<file path="config.mk">
export PLATFORM = ihp-sg13g2
export DESIGN_NAME = alu_muldiv_seq
export DESIGN_NICKNAME = d
export VERILOG_FILES = /design/src/rtl/alu_muldiv_seq.sv
export SDC_FILE = /design/constraint.sdc
export NUM_CORES = 1
export LEC_CHECK = 0
export ABC_AREA = 1
export CAP_MARGIN = 20
export CORE_ASPECT_RATIO = 0.7
export CORE_MARGIN = 20
export CORE_UTILIZATION = 45
export CTS_CLUSTER_SIZE = 6
export DETAILED_ROUTE_END_ITERATION = 7
export DONT_BUFFER_PORTS = 1
export GPL_ROUTABILITY_DRIVEN = 0
export PLACE_DENSITY_LB_ADDON = 0.05
export SETUP_SLACK_MARGIN = 0.5
export SYNTH_ARGS = -nofsm -noshare
export SYNTH_HDL_FRONTEND = slang
export SYNTH_SLANG_ARGS = --single-unit
</file>
<file path="constraint.sdc">
create_clock -name clock -period 3.09 [get_ports clock]
set_input_delay 0.1545 -clock clock [delete_from_list [all_inputs] [get_ports clock]]
set_output_delay 0.1545 -clock clock [all_outputs]
set_load 0.02 [all_outputs]
</file>
<file path="src/rtl/alu_muldiv_seq.sv">
// Multi-cycle unsigned multiply (shift-add) / divide (restoring) sequencer beside the EX-stage ALU.
// Optional divide path is built only when MULDIV_DIV_EN is defined; otherwise every request is MUL.
module alu_muldiv_seq #(
   parameter int unsigned WIDTH = 16
) (
   input  logic             clock,
   input  logic             reset,
   input  logic             start,
   input  logic             op,
   input  logic [WIDTH-1:0] opa,
   input  logic [WIDTH-1:0] opb,
   output logic             busy,
   output logic             done,
   output logic [WIDTH-1:0] hi,
   output logic [WIDTH-1:0] lo,
   output logic             dz
);

   localparam int unsigned CntW = $clog2(WIDTH) + 1;

   typedef enum logic [1:0] {StIdle, StRun, StDone} state_e;

   state_e            state_q, state_d;
   logic [CntW-1:0]   cnt_q, cnt_d;
   logic [WIDTH-1:0]  acc_q, acc_d;   // partial product high half / running remainder
   logic [WIDTH-1:0]  mq_q, mq_d;     // multiplier shifting out / dividend-quotient
   logic [WIDTH-1:0]  b_q, b_d;       // multiplicand / divisor
   logic [WIDTH-1:0]  hi_q, hi_d;
   logic [WIDTH-1:0]  lo_q, lo_d;

   logic [WIDTH:0]    mul_sum;
   logic [WIDTH-1:0]  mul_acc, mul_mq;
   logic [WIDTH-1:0]  step_acc, step_mq;

   always_comb begin
      mul_sum = {1'b0, acc_q} + (mq_q[0] ? {1'b0, b_q} : {(WIDTH + 1){1'b0}});
      mul_acc = mul_sum[WIDTH:1];
      mul_mq  = {mul_sum[0], mq_q[WIDTH-1:1]};
   end

`ifdef MULDIV_DIV_EN
   logic              op_q, op_d;
   logic              dz_q, dz_d;
   logic [WIDTH:0]    rem_sh;
   logic [WIDTH+1:0]  trial;
   logic              borrow;
   logic [WIDTH-1:0]  div_acc, div_mq;

   always_comb begin
      rem_sh  = {acc_q, mq_q[WIDTH-1]};
      trial   = {1'b0, rem_sh} - {2'b00, b_q};
      borrow  = trial[WIDTH+1];
      // rem_sh < 2*divisor, so when the trial borrows the dropped MSB is always 0
      div_acc = borrow ? rem_sh[WIDTH-1:0] : trial[WIDTH-1:0];
      div_mq  = {mq_q[WIDTH-2:0], ~borrow};
      step_acc = op_q ? div_acc : mul_acc;
      step_mq  = op_q ? div_mq : mul_mq;
   end

   assign dz = dz_q;
`else
   logic unused_op;

   assign unused_op = op;
   assign step_acc  = mul_acc;
   assign step_mq   = mul_mq;
   assign dz        = 1'b0;
`endif

   always_comb begin
      state_d = state_q;
      cnt_d   = cnt_q;
      acc_d   = acc_q;
      mq_d    = mq_q;
      b_d     = b_q;
      hi_d    = hi_q;
      lo_d    = lo_q;
`ifdef MULDIV_DIV_EN
      op_d    = op_q;
      dz_d    = dz_q;
`endif
      unique case (state_q)
         StIdle: begin
            if (start) begin
               acc_d   = '0;
               cnt_d   = CntW'(WIDTH);
               b_d     = opa;
               mq_d    = opb;
               state_d = StRun;
`ifdef MULDIV_DIV_EN
               op_d = op;
               if (op) begin
                  b_d  = opb;
                  mq_d = opa;
                  if (opb == '0) begin
                     hi_d    = opa;
                     lo_d    = '1;
                     dz_d    = 1'b1;
                     state_d = StDone;
                  end
               end
`endif
            end
         end
         StRun: begin
            acc_d = step_acc;
            mq_d  = step_mq;
            cnt_d = cnt_q - CntW'(1);
            if (cnt_q == CntW'(1)) begin
               hi_d    = step_acc;
               lo_d    = step_mq;
               state_d = StDone;
`ifdef MULDIV_DIV_EN
               dz_d = 1'b0;
`endif
            end
         end
         StDone:  state_d = StIdle;
         default: state_d = StIdle;
      endcase
   end

   always_ff @(posedge clock) begin
      if (!reset) begin
         state_q <= StIdle;
         cnt_q   <= '0;
         acc_q   <= '0;
         mq_q    <= '0;
         b_q     <= '0;
         hi_q    <= '0;
         lo_q    <= '0;
`ifdef MULDIV_DIV_EN
         op_q    <= 1'b0;
         dz_q    <= 1'b0;
`endif
      end else begin
         state_q <= state_d;
         cnt_q   <= cnt_d;
         acc_q   <= acc_d;
         mq_q    <= mq_d;
         b_q     <= b_d;
         hi_q    <= hi_d;
         lo_q    <= lo_d;
`ifdef MULDIV_DIV_EN
         op_q    <= op_d;
         dz_q    <= dz_d;
`endif
      end
   end

   assign busy = (state_q != StIdle);
   assign done = (state_q == StDone);
   assign hi   = hi_q;
   assign lo   = lo_q;

endmodule
</file>
==> results.json, run 1 <==
{
  "hpwl_mm": 11.53,
  "crit_family": "simple AND/OR/NAND/NOR gates",
  "rows": 29,
  "hold_viol": 0,
  "max_freq_mhz": 442.8,
  "ant_nets": 0,
  "vias_per_cell": 5.357,
  "grt_max_degree": 42,
  "rr_worst_depth": 21,
  "die-area_um2": 30530,
  "cp.depth": 21,
  "crit_path_frequent_cell": "nand2_2",
  "cp_max_fo": 8,
  "routed_wirelength_mm": 15.63,
  "syn_inst": 553,
  "drc_errors": 0,
  "overflow": 0,
  "min_path_type": "in2reg",
  "reg2reg_slack_ns": 0.83,
  "cts_num_sinks": 87,
  "worst-path-buf-inv": 1,
  "io_pins": 71,
  "cts_tree": "built",
  "numPortBuffers": 0,
  "drv_cap": 0,
  "leakagePower_uw": 0.5189,
  "fin_util_pct": 56.78,
  "antenna_found_initial": 0,
  "coreArea_um2": 17520,
  "area.growth.synth_to_final_pct": 22.66,
  "grt_pass1_wl_mm": 24.53,
  "synth_cell_types": 28,
  "final_net_count": 727,
  "drt_iter0_markers": 132,
  "numCtsBuffers": 17,
  "vias": 3739,
  "initial_core_util_pct": 46.29,
  "critPathCapture": "acc_q[14]",
  "die_w_um": 200.5,
  "ys_ff_latch": 87,
  "multi_input_area_um2": 3144,
  "die_y_um": 152.3,
  "root_buffer": "buf_8",
  "maxSlewViolCount": 0,
  "htree_levels": 4,
  "diodes": 0,
  "synth_area_um2": 8110,
  "slew_headroom_pct": 90.84,
  "synthSimpleGateAreaFrac_pct": 19.55,
  "worstSetupStartpointType": "flip-flop",
  "p_per_area_nw_per_um2": 293.3,
  "whs_ns": 0.02298,
  "required_ns": 3.27,
  "yosys_warnings": 1,
  "pre_cts_slack_ns": 0.8690,
  "ir_worst_vdd_mv": 2.920,
  "cts.clk_slew.worst_paths_ns": 0.03,
  "r2r-end": "acc_q[14]",
  "finClkSkew_ns": 0.005399,
  "tightest_slew_ns": 0.2296,
  "critPathMaxStageDelay_ns": 0.25,
  "wl_per_cell_um": 22.39,
  "synth_xor_area_share_pct": 1.253,
  "crit_arrival_ns": 2.43,
  "grt_pass1_vias": 3946,
  "grt_usage_pct": 6.979,
  "rsz0062_at_grt": "no",
  "drive_above_1_share_pct": 4.585,
  "clockBufferDepth": 2,
  "path_cells": "buf_1 > nand3_1 > o21ai_1 > nand2_2 > nand3_1 > nand3_1 > nand2_2 > nand2_2 > nand2_2 > nand3_1 > nand2_2 > nand3_1 > nand2_2 > nand3_1 > nand2_2 > nand3_1 > nand2_2 > nand2_2 > nand2_2 > nand3_1 > a21oi_2",
  "finalSetupViolations": 0,
  "post_synth_mux_area_share_pct": 0,
  "seq_area_um2": 4262,
  "crit_start": "mq_q[0]",
  "fin_crit_ns": 2.258,
  "drv_fanout": 1,
  "violations": "fanout limit",
  "setup.worst_path.class": "reg2reg",
  "status": "finished with violations",
  "clk_latency_ns": 0.30,
  "avgSynthCellArea_um2": 14.67,
  "synth_comb_area_leader": "simple AND/OR/NAND/NOR gates",
  "synth-compound-area-share_pct": 17.96,
  "fillers": 995,
  "n_tap_cell": 0,
  "critPathSlowestCell": "dfrbpq_1",
  "timing.final.crit_share_pct": 73.09,
  "setup_slack_ns": 0.8316,
  "r2r_start": "mq_q[0]",
  "ys_seq_area_share_pct": 52.55,
  "tns_ns": 0,
  "worst_setup_path_end_kind": "flip-flop",
  "firstDrtPassIters": 4
}
-- what timing repair did --
item                                   4_1_cts  5_1_grt
endpoints found under the hold margin       47        2
gates resized for setup                      0        0
setup buffers                                0        0
hold buffers                                22        2
-- routing by layer --
| layer | vias up | GRT usage, % | routed length, um |
|---|---|---|---|
| Metal1 | 2068 | - | - |
| Metal2 | 1638 | 15.77 | 7989 |
| Metal3 | 33 | 12.43 | 7519 |
| Metal4 | 0 | 0 | 120 |
| Metal5 | - | 0 | 0 |
-- Yosys cell counts (all sizes together) --
cell	count	area, um^2
nand2	105	805.6
dfrbpq	87	4262
inv	76	415.5
a21oi	74	676.8
o21ai	69	626.0
nand3	41	372.0
buf	32	274.0
nor2	15	108.9
nor3	11	99.79
a21o	7	88.91
and2	7	63.50
a22oi	6	65.09
nor2b	6	54.43
xnor2	4	58.06
nand2b	3	27.22
xor2	3	43.55
nor4	2	21.77
or2	2	19.96
and3	1	12.70
tiehi	1	7.258
tielo	1	7.258
-- placed cells by master, fill, tap and decap left out, drive strengths merged --
cell         count
o21ai           69
or2              2
nand2          105
a21oi           74
xnor2            4
buf             58
tiehi           87
a22oi            6
nand2b           3
nor3            11
a21o             7
tielo            1
inv             85
xor2             3
dfrbpq          87
nand3           41
nor2b            6
and3             1
and2             7
nor2            15
dlygate4sd3     24
nor4             2
-- worst reg2reg max path, stage delays in order (launching register included) --
cell and delay, ns:
dfrbpq_1 0.25, buf_1 0.19, nand3_1 0.14, o21ai_1 0.16, nand2_2 0.10, nand3_1 0.07
nand3_1 0.09, nand2_2 0.06, nand2_2 0.07, nand2_2 0.04, nand3_1 0.11, nand2_2 0.05
nand3_1 0.13, nand2_2 0.06, nand3_1 0.12, nand2_2 0.06, nand3_1 0.11, nand2_2 0.06
nand2_2 0.05, nand2_2 0.04, nand3_1 0.09, a21oi_2 0.07
-- logic make-up after synthesis --
kind of cell    after synthesis
compound gates              156
simple gates                193
buf+inv                     108
xor+xnor                      7
flops                        87
other cells                   2
-- sequential cells by signal, indices dropped and copies added, names as in the netlist --
name / cells
b_q: 16
cnt_q: 5
mq_q: 16
hi: 16
acc_q: 16
lo: 16
state_q: 2
-- final cells by class --
class                      count  area share, %
sequential                    87          42.84
multi-input combinational    356          31.61
clock buffer                  17          7.532
timing repair buffer          65          6.931
tie                           88          6.420
inverter                      76          4.177
clock inverter                 9         0.4924
-- per-stage QoR --
step	std cells	total power, uW	instance area (um^2)
after detailed placement	641	1753	8707
after CTS	689	2937	9865
after global routing	698	3014	9948
final	698	2918	9948
after global placement	641	1751	8707
after floorplan	639	1723	8735
-- power by group --
| group | switching [uW] | internal, uW |
|---|---|---|
| clock | 364 | 783 |
| combinational | 105 | 58.4 |
| sequential | 22.6 | 1580 |
-- how the worst min path moves through the flow --
stage / from / end / slack (ns) / depth (start not counted)
2_1_floorplan: opa[13] / b_q[13] / 0.25 / 2
3_3_place_gp: opa[2] / b_q[2] / 0.26 / 2
3_5_place_dp: opa[4] / b_q[4] / 0.26 / 2
4_1_cts: opa[12] / b_q[12] / 0.00003 / 2
5_1_grt: opb[1] / mq_q[1] / 0.007 / 2
6_report: opb[9] / mq_q[9] / 0.02 / 2
Note: power is estimated with default switching activity, not from simulation.
==> inputs of run 2 (changes only) <==
Clock period 3.09 ns to 2.3 ns, I/O delays scaled along.
==> run 2 against run 1 <==
  * The run still ends with fanout limit unresolved
  * Final area up 11%
  * Worst hold slack worse by 0.011 ns
  * Count of clock-buffer cells in the layout unchanged
  * Utilization up 6.3 points
  * Largest power group unchanged
  * Worst setup slack worse by 0.64 ns
==> results.json, run 2 (same netlist as run 1, synthesis figures left out) <==
{
  "finalSetupViolations": 0,
  "drive_above_1_share_pct": 9.787,
  "drc_errors": 0,
  "whs_ns": 0.01192,
  "final_net_count": 826,
  "maxSlewViolCount": 0,
  "clk_latency_ns": 0.30,
  "final_cell_mix": "buf_1 (113), tiehi (87), dfrbpq_1 (84)",
  "initial_core_util_pct": 46.29,
  "total_power_uw": 3949,
  "antenna_found_initial": 0,
  "routed_wirelength_mm": 17.86,
  "area.growth.synth_to_final_pct": 36.20,
  "hold_viol": 0,
  "coreArea_um2": 17520,
  "numCtsBuffers": 17,
  "numPortBuffers": 0,
  "htree_levels": 4,
  "crit_arrival_ns": 2.28,
  "vias_per_cell": 5.305,
  "rsz0062_at_grt": "yes",
  "rows": 29,
  "layout_commonest_cell": "buf_1",
  "die_w_um": 200.5,
  "ant_nets": 0,
  "fillers": 928,
  "die_y_um": 152.3,
  "die-area_um2": 30530,
  "finClkSkew_ns": 0.003861,
  "diodes": 0,
  "cts_num_sinks": 87,
  "ir_worst_vdd_mv": 10.06,
  "crit_path_frequent_cell": "buf_1",
  "p_per_area_nw_per_um2": 357.5,
  "status": "finished with violations",
  "critPathSlowestCell": "dfrbpq_2",
  "cts_tree": "built",
  "hpwl_mm": 11.53,
  "firstDrtPassIters": 4,
  "critPathMaxStageDelay_ns": 0.22,
  "min_path_type": "in2reg",
  "fin_crit_ns": 2.109,
  "grt_max_degree": 33,
  "leakagePower_uw": 0.4685,
  "setup_slack_ns": 0.1914,
  "clockBufferDepth": 2,
  "setup.worst_path.class": "reg2reg",
  "cts.clk_slew.worst_paths_ns": 0.03,
  "vias": 4228,
  "slew_headroom_pct": 89.88,
  "wl_per_cell_um": 22.40,
  "tns_ns": 0,
  "reg2reg_slack_ns": 0.19,
  "cp_max_fo": 5,
  "drv_fanout": 1,
  "drt_iter0_markers": 181,
  "pre_cts_slack_ns": 0.2223,
  "grt_usage_pct": 7.856,
  "grt_pass1_vias": 4288,
  "violations": "fanout limit",
  "n_tap_cell": 0,
  "root_buffer": "buf_8",
  "grt_pass1_wl_mm": 27.43,
  "worstSetupStartpointType": "flip-flop",
  "required_ns": 2.47,
  "drv_cap": 0,
  "tightest_slew_ns": 0.2536,
  "timing.final.crit_share_pct": 91.68,
  "overflow": 0,
  "io_pins": 71,
  "worst_setup_path_end_kind": "flip-flop",
  "max_freq_mhz": 474.3,
  "path_cells": "buf_8 > nand3_1 > nor2b_2 > nand2_2 > nand3_1 > nand3_1 > nand2_2 > nand2_2 > buf_2 > nand2_2 > nand2_2 > nand3_1 > nand3_1 > buf_1 > buf_1 > buf_1 > buf_1 > buf_1 > buf_1 > buf_1 > buf_1 > and2_2 > nand2_2 > a21oi_2"
}
==> run 2: cell count changes in the layout (fill, tap and decap cells not counted), sizes merged <==
cell | previous run | this run
dlygate4sd3 | 24 | 46
buf | 58 | 135
==> run 2: final timing paths <==
path         startpoint        to  cells past startpoint
min             opb[12]  mq_q[12]                      4
max             mq_q[0]  acc_q[7]                     24
min reg2reg    mq_q[12]  mq_q[12]                      2
max reg2reg     mq_q[0]  acc_q[7]                     24
==> run 2: final cells by class <==
class                   instances  area (um^2)  area share, %
flip-flops and latches         87         4267          38.63
multi-input cells             356         3284          29.73
repair buffers                164         1631          14.77
clock buffers                  17        749.3          6.784
tie cells                      88        638.7          5.782
inverters                      76        426.4          3.860
clock inverters                 9        48.99         0.4435
==> run 2: where the power goes <==
group	switching [uW]	total (uW)	internal, uW
Sequential	32.1	2160	2130
Combinational	145	240	94.9
Clock	494	1550	1050
Total	671	3950	3280
==> run 2: stage by stage <==
step                instance area, um^2  utilization (%)  instances
finish                            11050            63.04        797
global route                      11050            63.04        797
CTS                               10820            61.73        784
detailed placement                 8722            49.78        643
global placement                   8722            49.78        643
floorplan                          8735                -        639
==> run 2: per-layer routing <==
layer	wire length (um)	vias to the layer above	GRT usage (%)
Metal1	-	2273	-
Metal4	712	0	0.08610
Metal3	7838	114	12.59
Metal5	0	-	0
Metal2	9304	1841	19.43
==> run 2: timing repair <==
action / CTS / global route
hold buffers: 45 / 1
endpoints found under the setup margin: 12 / 29
hold endpoints to repair: 56 / 1
gates resized for setup: 12 / 35
pin swaps: 7 / 12
setup buffers: 70 / 9
==> run 2: critical path, delay by kind of cell (launching register included) <==
kind / cells / cell delay, ns
simple gates: 13 / 0.99
buf+inv: 10 / 0.72
flops: 1 / 0.22
compound gates: 1 / 0.07
==> inputs of run 3 (changes only) <==
Settings changed: ABC_CLOCK_PERIOD_IN_PS set to 2500, CAP_MARGIN 20 to unset.
Clock period 2.3 ns to 2.5 ns, I/O delays scaled along.
==> run 3 against run 2 <==
  * Largest power group unchanged
  * Sequential cell count is the same
  * Worst hold slack gained 0.0021 ns
  * Maximum frequency grew 2.6%
  * Count of clock-buffer cells in the layout is the same
  * The run still ends with fanout limit unresolved
  * Largest cell class unchanged
  * Critical path depth shrank 1
==> results.json, run 3 (same netlist as run 1, synthesis figures left out) <==
{
  "overflow": 0,
  "final_cells": 744,
  "seq_area_um2": 4264,
  "grt_max_degree": 38,
  "wl_metal4_um": 398,
  "cts_tree": "built",
  "required_ns": 2.67,
  "violations": "fanout limit",
  "finalSetupViolations": 0,
  "cp_max_fo": 5,
  "max_freq_mhz": 486.7,
  "p_sw_uw": 615.0,
  "rsz0062_at_grt": "yes",
  "place_inst": 641,
  "numCtsBuffers": 17,
  "status": "finished with violations",
  "cts.clk_slew.worst_paths_ns": 0.03,
  "antenna_found_initial": 0,
  "internal_power_uw": 3006,
  "firstDrtPassIters": 5,
  "slew_headroom_pct": 89.69,
  "final_net_count": 773,
  "p_sw_share_pct": 16.98,
  "min_path_type": "in2reg",
  "numPortBuffers": 0,
  "htree_levels": 4,
  "worst_setup_path_end_kind": "flip-flop",
  "drt_iter0_markers": 193,
  "die-area_um2": 30530,
  "metal2_length_mm": 8.683,
  "clk_latency_ns": 0.30,
  "tns_ns": 0,
  "rr_worst_depth": 23,
  "drive_above_1_share_pct": 9.140,
  "p_comb_share_pct": 5.9,
  "stdcell_area_um2": 10470,
  "worstHoldPathCells": 2,
  "diodes": 0,
  "die_y_um": 152.3,
  "die_w_um": 200.5,
  "wl_metal3_mm": 7.807,
  "rows": 29,
  "crit_arrival_ns": 2.23,
  "fillers": 960,
  "timing.final.crit_share_pct": 82.18,
  "p_seq_share_pct": 54.9,
  "clockBufferDepth": 2,
  "ant_nets": 0,
  "multi_input_area_um2": 3259,
  "grt_pass1_wl_mm": 25.68,
  "routed_wirelength_mm": 16.89,
  "drv_fanout": 1,
  "setup.worst_path.class": "reg2reg",
  "wl_per_cell_um": 22.70,
  "p_per_area_nw_per_um2": 345.8,
  "coreArea_um2": 17520,
  "leakagePower_uw": 0.4948,
  "grt_usage_pct": 7.320,
  "cts_num_sinks": 87,
  "layout_commonest_cell": "tiehi",
  "n_tap_cell": 0,
  "grt_pass1_vias": 4076,
  "tightest_slew_ns": 0.2584,
  "drc_errors": 0,
  "vias_per_cell": 5.402,
  "initial_core_util_pct": 46.29,
  "place_area_um2": 8709,
  "finClkSkew_ns": 0.007047,
  "vias": 4019,
  "clkPwrFrac_pct": 39.2,
  "fin_crit_ns": 2.055,
  "final_cell_mix": "tiehi (87), dfrbpq_1 (86), nand2_1 (83)",
  "maxSlewViolCount": 0,
  "ir_worst_vdd_mv": 10.12,
  "worstSetupStartpointType": "flip-flop",
  "drv_cap": 0,
  "root_buffer": "buf_8",
  "area.growth.synth_to_final_pct": 29.13,
  "hpwl_mm": 11.63,
  "io_pins": 71,
  "hold_viol": 0,
  "total_power_uw": 3622
}
run 3: cell count changes in the layout (fill, tap and decap cells not counted), sizes merged:
cell / previous run / this run
buf: 135 / 99
dlygate4sd3: 46 / 29
run 3: path summary, 6_finish.rpt:
check / startpoint / to / slack, ns
hold / removal: opb[15] / mq_q[15] / 0.01
hold reg to reg: mq_q[5] / mq_q[5] / 0.31
setup reg to reg: mq_q[0] / acc_q[6] / 0.45
setup / recovery: mq_q[0] / acc_q[6] / 0.45
run 3: what timing repair did:
action                                  CTS  global route
endpoints found under the setup margin    8            16
pin swaps                                 4            10
gates resized for setup                   5            31
setup buffers                            24            19
hold buffers                             29             0
hold endpoints to repair                 53             0
run 3: routing by layer:
metal	track usage, %	part of all wire, %	vias to the layer above
Metal3	12.59	46	75
Metal1	-	-	2160
Metal5	0	0	-
Metal4	0	2.4	0
Metal2	17.10	51	1784
run 3: stage by stage:
step | hold slack (ns) | setup slack, ns | utilization (%)
global placement | 0.2280 | 0.4282 | 49.70
floorplan | 0.2244 | 0.7684 | -
detailed placement | 0.2331 | 0.3599 | 49.70
global route | 0.01079 | 0.2749 | 59.77
finish | 0.01405 | 0.4455 | 59.77
CTS | 0.0004796 | 0.5000 | 58.09
run 3: power groups by stage:
stage | registers, uW | logic, uW | clock network, uW
3_5_place_dp | 2000 | 164 | 0
6_report | 1990 | 215 | 1420
2_1_floorplan | 2000 | 134 | 0
4_1_cts | 1990 | 207 | 1440
5_1_grt | 1990 | 245 | 1500
3_3_place_gp | 2000 | 162 | 0
run 3: worst max-delay path, cell delays in order (launching register included):
cell and delay, ns:
dfrbpq_2 0.20, buf_8 0.08, nand3_1 0.10, o21ai_1 0.17, nand2_2 0.07, nand3_1 0.05, nand3_1 0.09, nand2_2 0.05
nand2_2 0.06, nand2_2 0.05, nand3_1 0.12, buf_1 0.10, buf_1 0.06, buf_1 0.06, buf_1 0.06, buf_1 0.06
buf_1 0.06, buf_1 0.07, buf_2 0.07, buf_1 0.06, buf_1 0.06, and2_2 0.09, nand2_1 0.05, a21oi_2 0.06
run 3: cell type report:
type	count	share of cell area, %
clock buffer	17	7.155
clock inverter	9	0.4678
inverter	76	4.037
multi-input combinational	356	31.12
sequential	87	40.71
tie	88	6.098
timing repair buffer	111	10.41
